`src/rtl/register_file.sv`:
```
// 8x32 register file: two combinational read ports, one synchronous write port.
// Optional write-to-read forwarding is enabled by defining REG_FILE_BYPASS_EN.
module register_file #(
    parameter int unsigned DATA_W = 32,
    parameter int unsigned ADDR_W = 3
) (
    input  logic [ADDR_W-1:0] ra1,
    input  logic [ADDR_W-1:0] ra2,
    input  logic [ADDR_W-1:0] wa,
    output logic [DATA_W-1:0] rd1,
    output logic [DATA_W-1:0] rd2,
    input  logic [DATA_W-1:0] wd,
    input  logic              we,
    input  logic              clk,
    input  logic              rst
);

    localparam int unsigned DEPTH = 2 ** ADDR_W;

    logic [DATA_W-1:0] mem_q [DEPTH];
    logic [DATA_W-1:0] mem_d [DEPTH];

    // An unknown we evaluates false here, so no entry is disturbed by it.
    always_comb begin
        mem_d = mem_q;
        if (we) begin
            mem_d[wa] = wd;
        end
    end

    always_ff @(posedge clk) begin
        if (rst) begin
            for (int unsigned i = 0; i < DEPTH; i++) begin
                mem_q[i] <= '0;
            end
        end else begin
            mem_q <= mem_d;
        end
    end

`ifdef REG_FILE_BYPASS_EN
    always_comb begin
        rd1 = mem_q[ra1];
        rd2 = mem_q[ra2];
        if (we && !rst && (ra1 == wa)) begin
            rd1 = wd;
        end
        if (we && !rst && (ra2 == wa)) begin
            rd2 = wd;
        end
    end
`else
    always_comb begin
        rd1 = mem_q[ra1];
        rd2 = mem_q[ra2];
    end
`endif

endmodule

```
`config.mk`:
```
export PLATFORM = ihp-sg13g2
export DESIGN_NAME = register_file
export DESIGN_NICKNAME = d
export VERILOG_FILES = /design/src/rtl/register_file.sv
export SDC_FILE = /design/constraint.sdc
export NUM_CORES = 1
export LEC_CHECK = 0
export ABC_AREA = 1
export CAP_MARGIN = 25
export CORE_MARGIN = 20
export CORE_UTILIZATION = 35
export CTS_BUF_LIST = sg13g2_buf_8
export DETAILED_ROUTE_END_ITERATION = 16
export DONT_BUFFER_PORTS = 1
export GPL_TIMING_DRIVEN = 0
export PLACE_DENSITY = 0.61
export RECOVER_POWER = 100
export SYNTH_ARGS = -nofsm -noshare
export SYNTH_HDL_FRONTEND = slang
export SYNTH_SLANG_ARGS = --single-unit
```
`constraint.sdc`:
```
create_clock -name clk -period 1.03 [get_ports clk]
set_clock_uncertainty 0.1 [all_clocks]
set_input_delay 0.1545 -clock clk [delete_from_list [all_inputs] [get_ports clk]]
set_output_delay 0.1545 -clock clk [all_outputs]
set_load 0.1 [all_outputs]
```
==> impl_metrics.json, run 1 <==
{
  "fin_nets": 3266,
  "pwr-share-comb_pct": 20.2,
  "final_hold_viol_count": 0,
  "p_sw_mw": 6.21,
  "via_per_inst": 5.85,
  "crit_fanout": 8,
  "worstPathArrival_ns": 1.13,
  "core-area_sq_um": 95400,
  "dieHeight_um": 352,
  "wl_per_cell_um": 34.2,
  "ys_warn_count": 1,
  "yosysTopAreaCellShare_pct": 36.9,
  "required_ns": 0.78,
  "clk_path_buf_depth": 3,
  "worst_slew_pin_slew_ns": 0.436,
  "die_w_um": 352,
  "netlist_area_sq_um": 34000,
  "path_class": "in -> out",
  "drv_cap": 0,
  "rsz0062_at_grt": "true",
  "via_count": 18800,
  "drive_gt1_share_pct": 40.3,
  "clkTransAtPathRegs_ns": 0.04,
  "clkLatencyLatePin_ns": 0.31,
  "synth-seq-cells": 256,
  "report.final.setup_viol": 267,
  "cpPeakStageDelay_ns": 0.29,
  "cts_made_buffers": 41,
  "clkPwrFrac_pct": 23.2,
  "place_hpwl_mm": 86.3,
  "clock-sinks": 256,
  "ys_types": 23,
  "grt_max_degree": 9,
  "syn2layout_area_growth_pct": 27.9,
  "path_cells": "buf_16 > buf_16 > buf_16 > buf_16 > buf_16 > buf_1 > nand2_2 > nand3_1 > nand2_2 > nand2_2 > nand2_2",
  "drt-total-wl_mm": 110,
  "grt_pass1_wl_mm": 153,
  "status": "finished, violations left",
  "p_seq_share_pct": 56.7,
  "p_per_area_nw_per_um2": 570,
  "dp_cells": 3040,
  "violations": "negative setup slack",
  "n_tap_cell": 0,
  "track_usage_pct": 11.3,
  "drtPass1Iterations": 5,
  "gp_congestion": 0.508,
  "grt-ovfl-total": 0,
  "cts_tree": "built",
  "largestRegisters": "mem_q (256)",
  "placement.io_buffers": 0,
  "grt_pass1_vias": 18400,
  "seq_area_frac_synth_pct": 36.9,
  "start_kind": "input pin",
  "path_common_cell": "buf_16",
  "synth_top_area_cell": "dfrbpq_1",
  "drc": 0,
  "synth_area_leaders": "dfrbpq_1, nand2_1, nor2_1",
  "antennaDiodeCount": 0,
  "fin_crit_sh_pct": 134,
  "drt-initial-drc-count": 1364,
  "top_register": "mem_q",
  "hold_class": "in -> reg",
  "ant_nets": 0,
  "relSlewSlack_pct": 82.6,
  "final_cells": 3220,
  "syn_avg_cell_area_sq_um": 13.0,
  "cp-end-kind": "output port",
  "io-pin-count": 108,
  "die-area_sq_um": 124000,
  "setup_ws_ns": -0.355,
  "drv_slew": 0,
  "ir_worst_vdd_mv": 31.1,
  "rows": 81,
  "cellLeakagePower_nw": 3540,
  "pre_cts_slack_ns": -1.12,
  "cts_max_level": 3,
  "total_power_mw": 24.8,
  "switching_share_pct": 25.0,
  "antenna_found_initial": 0,
  "critPathSlowestCell": "nand2_2",
  "netlist_instances": 2613,
  "cts-root-buf": "buf_8",
  "internal-power_mw": 18.6,
  "drv_fanout": 0,
  "max_freq_mhz": 722,
  "period_needed_ns": 1.38,
  "start_util_pct": 35.7,
  "largest_register_ffs": 256
}
-- metrics by stage --
stage	instance area (sq um)	utilization [%]	hold WS, ns	TNS, ns
floorplan	36300	-	0.181	-3.10
global placement	36300	38.1	0.192	-15.75
detailed placement	37500	39.4	0.196	-155.47
CTS	42500	44.5	0.00129	-21.22
global route	43500	45.6	0.00371	-53.85
finish	43500	45.6	0.0484	-46.44
-- cells by family after synthesis --
| kind of cell | after synthesis | share of synthesized area [%] |
|---|---|---|
| AOI/OAI and AO/OA | 160 | 4.27 |
| buffers and inverters | 486 | 17.2 |
| DFF | 256 | 36.9 |
| other | 1 | 0.0213 |
| and+or+nand+nor | 1710 | 41.6 |
-- cell type report --
cell class / instances / area [sq um]
timing repair buffer: 312 / 4100
clock buffer: 41 / 967
inverter: 272 / 2110
fill: 5953 / 51900
tie: 256 / 1860
multi-input combinational: 1870 / 17400
sequential: 256 / 12800
buffer: 213 / 4300
-- metal layers --
| metal | GRT usage, % | wire length [um] | vias up |
|---|---|---|---|
| Metal5 | 0.0664 | 164 | - |
| Metal2 | 24.9 | 49400 | 8718 |
| Metal3 | 20.2 | 53100 | 948 |
| Metal1 | - | - | 9150 |
| Metal4 | 0.564 | 7520 | 24 |
-- power by group through the flow --
stage                     Clock (mW)  Combinational (mW)  Sequential [mW]
after floorplan                    0                3.03             14.1
after global placement             0                3.90             14.1
after detailed placement           0                4.16             14.1
after CTS                       5.73                4.77             14.0
after global routing            6.11                5.31             14.1
final                           5.75                5.01             14.1
-- worst paths after layout --
path                            slack (ns)  cells after the start          to  startpoint
worst min-delay path                  0.05                      5    mem_q[1]       wa[1]
worst min register to register        0.20                      2  mem_q[240]  mem_q[240]
worst max register to register       -0.30                     14  mem_q[249]  mem_q[249]
worst max-delay path                 -0.35                     11      rd1[1]      ra1[2]
-- repair_timing --
action,4_1_cts,5_1_grt
hold buffers,2,1
setup buffers,108,35
resized for setup,722,340
endpoints found under the hold margin,5,1
endpoints found under the setup margin,195,98
pin swaps,242,198
-- worst max-delay path, delay by kind of cell --
| kind | cells | cell delay (ns) |
|---|---|---|
| buffers and inverters | 6 | 0.45 |
| AND/OR/NAND/NOR | 5 | 0.49 |
-- synthesized netlist by cell type --
cell type  count
nand2_2        8
nand3_1      192
inv_1        261
buf_1         45
buf_8         80
nor2_2         5
buf_16        29
nor2_1       384
o21ai_1       96
dfrbpq_1     256
nor3_1        52
nor3_2       109
inv_16         2
inv_2          1
tiehi          1
a21oi_1       64
buf_4         30
inv_8          5
buf_2         30
inv_4          3
nor2b_1       68
nand2_1      864
nor2b_2       28
-- cells in the final DEF, fill, tap and decap left out, drive strengths merged --
cell type	instances
tiehi	256
nor3	161
nand2	872
o21ai	96
inv	272
nor2b	96
nand3	192
buf	563
dlygate4sd3	3
dfrbpq	256
a21oi	64
nor2	389
No activity file was read; power rests on OpenSTA's default activity.
==> run 2, diff against run 1 <==
ABC_AREA = not set   (was 1)
PLACE_DENSITY = not set   (was 0.61)
PLACE_DENSITY_LB_ADDON = 0.3   (was not set)
==> run 2 against run 1 <==
Compared with the run above: the run still ends with negative setup slack unresolved; combinational power is 26% lower; synthesized area down 14%; synthesized cell count down 45%; count of clock-buffer cells in the layout rose by 9; non-clock buffer count decreased by 74; via count decreased by 25%; critical path type unchanged.
==> impl_metrics.json, run 2 <==
{
  "violations": "negative setup slack",
  "worst_slew_pin_slew_ns": 0.299,
  "n_tap_cell": 0,
  "path_cells": "buf_16 > buf_16 > buf_16 > buf_16 > buf_16 > mux4_1 > mux2_2",
  "wl_per_cell_um": 47.7,
  "p_per_area_nw_per_um2": 653,
  "status": "finished, violations left",
  "track_usage_pct": 11.2,
  "drc": 0,
  "report.final.setup_viol": 283,
  "synth_top_area_cell": "dfrbpq_1",
  "cpPeakStageDelay_ns": 0.31,
  "antenna_found_initial": 0,
  "final_hold_viol_count": 0,
  "syn2layout_area_growth_pct": 25.3,
  "tns_ns": -40.92,
  "drive_gt1_share_pct": 24.5,
  "grt-ovfl-total": 0,
  "hold_class": "in -> reg",
  "relSlewSlack_pct": 88.1,
  "fin_crit_sh_pct": 130,
  "top_register": "mem_q",
  "cts-root-buf": "buf_8",
  "place_hpwl_mm": 74.8,
  "netlist_instances": 1446,
  "die_w_um": 330,
  "drtPass1Iterations": 4,
  "drv_fanout": 0,
  "clkLatencyLatePin_ns": 0.29,
  "yosysTopAreaCellShare_pct": 42.7,
  "required_ns": 0.78,
  "max_freq_mhz": 748,
  "synth_area_leaders": "dfrbpq_1, mux4_1, a21oi_1",
  "postPlaceCellArea_sq_um": 32900,
  "worst-path-buf-inv": 5,
  "cellLeakagePower_nw": 3120,
  "path_common_cell": "buf_16",
  "fin_area_sq_um": 36800,
  "path_class": "in -> out",
  "die-area_sq_um": 109000,
  "clk_path_buf_depth": 3,
  "cts_max_level": 3,
  "ys_types": 23,
  "via_count": 14200,
  "rsz0062_at_grt": "true",
  "final_cell_mix": "a21oi_1, tiehi, nand3_1, o21ai_1, dfrbpq_1",
  "io-pin-count": 108,
  "start_kind": "input pin",
  "rows": 75,
  "placement.io_buffers": 0,
  "utilization_pct": 44.9,
  "antennaDiodeCount": 0,
  "drt-total-wl_mm": 94.9,
  "drv_slew": 0,
  "via_per_inst": 7.12,
  "syn_avg_cell_area_sq_um": 20.3,
  "critical_path.top_delay_family": "multiplexers",
  "largest_register_ffs": 256,
  "grt_pass1_wl_mm": 131,
  "synth-seq-cells": 256,
  "dieHeight_um": 330,
  "start_util_pct": 35.8,
  "drt-initial-drc-count": 1013,
  "clkTransAtPathRegs_ns": 0.03,
  "clock-sinks": 256,
  "seq_area_frac_synth_pct": 42.7,
  "cp-end-kind": "output port",
  "drv_cap": 0,
  "cts_tree": "built",
  "worstPathArrival_ns": 1.08,
  "cts_made_buffers": 42,
  "grt_pass1_vias": 14000,
  "setup_ws_ns": -0.307,
  "core-area_sq_um": 82100,
  "critPathSlowestCell": "mux2_2",
  "crit_fanout": 8,
  "grt_max_degree": 9,
  "period_needed_ns": 1.34,
  "synth_commonest_cells": "a21oi_1, dfrbpq_1, nand3_1, o21ai_1, mux4_1",
  "netlist_area_sq_um": 29400,
  "synthFlopType": "dfrbpq_1",
  "fin_nets": 2025,
  "gp_congestion": 0.494,
  "total_power_mw": 24.1,
  "largestRegisters": "mem_q (256)",
  "ir_worst_vdd_mv": 31.2,
  "ant_nets": 0,
  "ys_warn_count": 1
}
[run 2: changes by cell type after synthesis, moves of 128 or more]
cell / change
nand2_1: -799
mux4_1: +128
nor2_1: -384
o21ai_1: +128
inv_1: -261
a21oi_1: +192
[run 2: worst paths after layout]
path / depth (start not counted) / end / slack (ns) / from
hold reg to reg: 2 / mem_q[12] / 0.21 / mem_q[12]
hold / removal: 3 / mem_q[167] / 0.03 / wd[7]
setup / recovery: 7 / rd1[19] / -0.31 / ra1[1]
setup reg to reg: 3 / mem_q[68] / 0.38 / mem_q[68]
[run 2: routing by layer]
| metal | track usage (%) | part of all wire [%] | wire [um] | up-vias |
|---|---|---|---|---|
| Metal1 | - | - | - | 6551 |
| Metal2 | 26.4 | 47 | 44900 | 6861 |
| Metal3 | 18.4 | 46 | 43400 | 711 |
| Metal4 | 0.933 | 6.8 | 6410 | 29 |
| Metal5 | 0.0158 | 0.23 | 219 | - |
[run 2: cells by family (layout without fill, tap and decap cells)]
group / after synthesis / in the layout / synth area share [%]
muxes: 192 / 192 / 20.5
buffers and inverters: 215 / 503 / 12.9
other: 1 / 256 / 0.0247
AOI/OAI and AO/OA: 480 / 480 / 14.8
and+or+nand+nor: 302 / 302 / 9.02
DFF: 256 / 256 / 42.7
[run 2: report_power, final]
part           internal, mW  switching (mW)  total (mW)
Combinational          1.78            1.93        3.72
Clock                  3.59            2.94        6.53
Sequential             13.7          0.0992        13.8
Total                  19.1            4.97        24.1
[run 2: worst register-to-register path: cells and delay by family, from the launching register on]
kind                   cells  stage delay (ns)
buffers and inverters      1             0.07
DFF                        1             0.20
AOI/OAI and AO/OA          2             0.15
[run 2: timing repair]
action	CTS	global route
pin swaps	0	5
gates resized for setup	265	95
hold endpoints to repair	198	0
setup buffers	31	11
hold buffers	29	0
endpoints found under the setup margin	279	233
[run 2: final cells by class]
cell class | count | area [sq um]
Clock buffer | 50 | 1180
Clock inverter | 2 | 16.3
Tie cell | 256 | 1860
Fill cell | 4726 | 45200
Timing Repair Buffer | 236 | 3780
Buffer | 215 | 4190
Sequential cell | 256 | 12600
Multi-Input combinational cell | 974 | 13200
[run 2: stage by stage]
stage,setup WS [ns],hold WS [ns],std cells
final,-0.307,0.0258,1989
after detailed placement,-1.33,0.206,1866
after CTS,-0.337,0.00162,1978
after floorplan,-0.0867,0.185,1701
after global placement,-0.393,0.196,1701
after global routing,-0.361,-0.0000787,1989
==> run 3, diff against run 2 <==
CORE_UTILIZATION = 40   (was 35)
PLACE_DENSITY = 0.63   (was not set)
PLACE_DENSITY_LB_ADDON = not set   (was 0.3)
==> run 3 against run 2 <==
Compared with the run above: the run still ends with negative setup slack unresolved; count of clock-buffer cells in the layout shrank 9; largest cell class unchanged; sequential power hardly changed; combinational power decreased by 3%; die area fell by 11%.
==> impl_metrics.json, run 3 (synthesis results as in run 2) <==
{
  "via_per_inst": 7.13,
  "crit_fanout": 7,
  "track_usage_pct": 11.5,
  "place_hpwl_mm": 69.6,
  "core-area_sq_um": 72700,
  "start_kind": "input pin",
  "antenna_found_initial": 0,
  "dr_wl_metal3_mm": 38.8,
  "cts_max_level": 3,
  "postPlaceCellArea_sq_um": 32900,
  "wl_metal2_mm": 43.3,
  "gp_congestion": 0.511,
  "via_count": 14000,
  "metal4WireLength_mm": 5.23,
  "grt_pass1_wl_mm": 123,
  "fin_crit_sh_pct": 130,
  "drv_cap": 0,
  "antennaDiodeCount": 0,
  "dieHeight_um": 311,
  "placement.io_buffers": 0,
  "tns_ns": -47.08,
  "report.final.setup_viol": 291,
  "max_freq_mhz": 747,
  "worst_slew_pin_slew_ns": 0.305,
  "setup_ws_ns": -0.309,
  "fillers": 3965,
  "fin_area_sq_um": 36400,
  "drc": 0,
  "top_register": "mem_q",
  "grt_pass1_vias": 13900,
  "grt_max_degree": 9,
  "wl_per_cell_um": 44.4,
  "drtPass1Iterations": 5,
  "worstPathArrival_ns": 1.08,
  "cp-end-kind": "output port",
  "drv_fanout": 0,
  "cts_tree": "built",
  "fin_nets": 2013,
  "n_tap_cell": 0,
  "start_util_pct": 40.5,
  "die-area_sq_um": 96800,
  "drv_slew": 0,
  "period_needed_ns": 1.34,
  "rows": 71,
  "syn2layout_area_growth_pct": 23.8,
  "cts_made_buffers": 41,
  "final_cell_mix": "tiehi, a21oi_1, nand3_1, o21ai_1, dfrbpq_1",
  "clk_path_buf_depth": 3,
  "drt-total-wl_mm": 87.4,
  "clock-sinks": 256,
  "drt-initial-drc-count": 1090,
  "final_hold_viol_count": 0,
  "die_w_um": 311,
  "largest_register_ffs": 256,
  "final_common_cell": "tiehi",
  "rsz0062_at_grt": "true",
  "drive_gt1_share_pct": 23.9,
  "status": "finished, violations left",
  "clkLatencyLatePin_ns": 0.28,
  "dp_cells": 1866,
  "io-pin-count": 108,
  "utilization_pct": 50.1,
  "whs_ns": 0.0233,
  "pre_cts_slack_ns": -1.31,
  "ir_worst_vdd_mv": 17.5,
  "final_cells": 1967,
  "ant_nets": 0,
  "total_power_mw": 23.0,
  "cts-root-buf": "buf_8",
  "hold_class": "in -> reg",
  "clkTransAtPathRegs_ns": 0.03,
  "p_per_area_nw_per_um2": 632,
  "largestRegisters": "mem_q (256)",
  "cellLeakagePower_nw": 2560,
  "grt-ovfl-total": 0,
  "required_ns": 0.78,
  "relSlewSlack_pct": 87.8,
  "violations": "negative setup slack",
  "path_class": "in -> out"
}
==> run 3: cell types whose count changed in the layout (fill, tap and decap cells not counted), sizes merged <==
cell	previous run	this run
dlygate4sd3	29	19
buf	472	461
inv	2	0
dlygate4sd2	0	1
==> run 3: layout make-up <==
class                   count  area, sq um  share of cell area [%]
plain buffers             214         4200                    11.5
clock buffers              41          967                    2.66
multi-input cells         974        13200                    36.2
flip-flops and latches    256        12600                    34.7
tie cells                 256         1860                    5.10
repair buffers            226         3570                    9.81
==> run 3: per-layer routing <==
| metal | global-route usage (%) | part of all wire, % | vias up |
|---|---|---|---|
| Metal5 | 0 | 0.021 | - |
| Metal4 | 0.836 | 6.0 | 4 |
| Metal3 | 18.3 | 44 | 654 |
| Metal2 | 28.0 | 50 | 6833 |
| Metal1 | - | - | 6529 |
==> run 3: worst max-delay path, stage by stage <==
cell and delay (ns):
buf_16 0.05, buf_16 0.06, buf_16 0.08, buf_16 0.08, buf_16 0.08, mux4_1 0.26
mux2_2 0.31
==> run 3: final timing paths <==
kind | slack [ns] | cells past startpoint | start | to
hold reg to reg | 0.21 | 2 | mem_q[31] | mem_q[31]
setup reg to reg | 0.37 | 3 | mem_q[85] | mem_q[85]
hold / removal | 0.02 | 3 | wd[14] | mem_q[14]
setup / recovery | -0.31 | 7 | ra1[1] | rd1[24]
==> run 3: repair_timing <==
action	4_1_cts	5_1_grt
resized for setup	258	80
hold endpoints to repair	80	0
pin swaps	1	5
setup buffers	35	7
setup endpoints to repair	292	195
hold buffers	19	0
==> run 3: power breakdown <==
part | total (mW) | switching [mW] | internal [mW]
Sequential | 13.8 | 0.100 | 13.7
Clock | 5.61 | 2.66 | 2.94
Combinational | 3.59 | 1.84 | 1.75
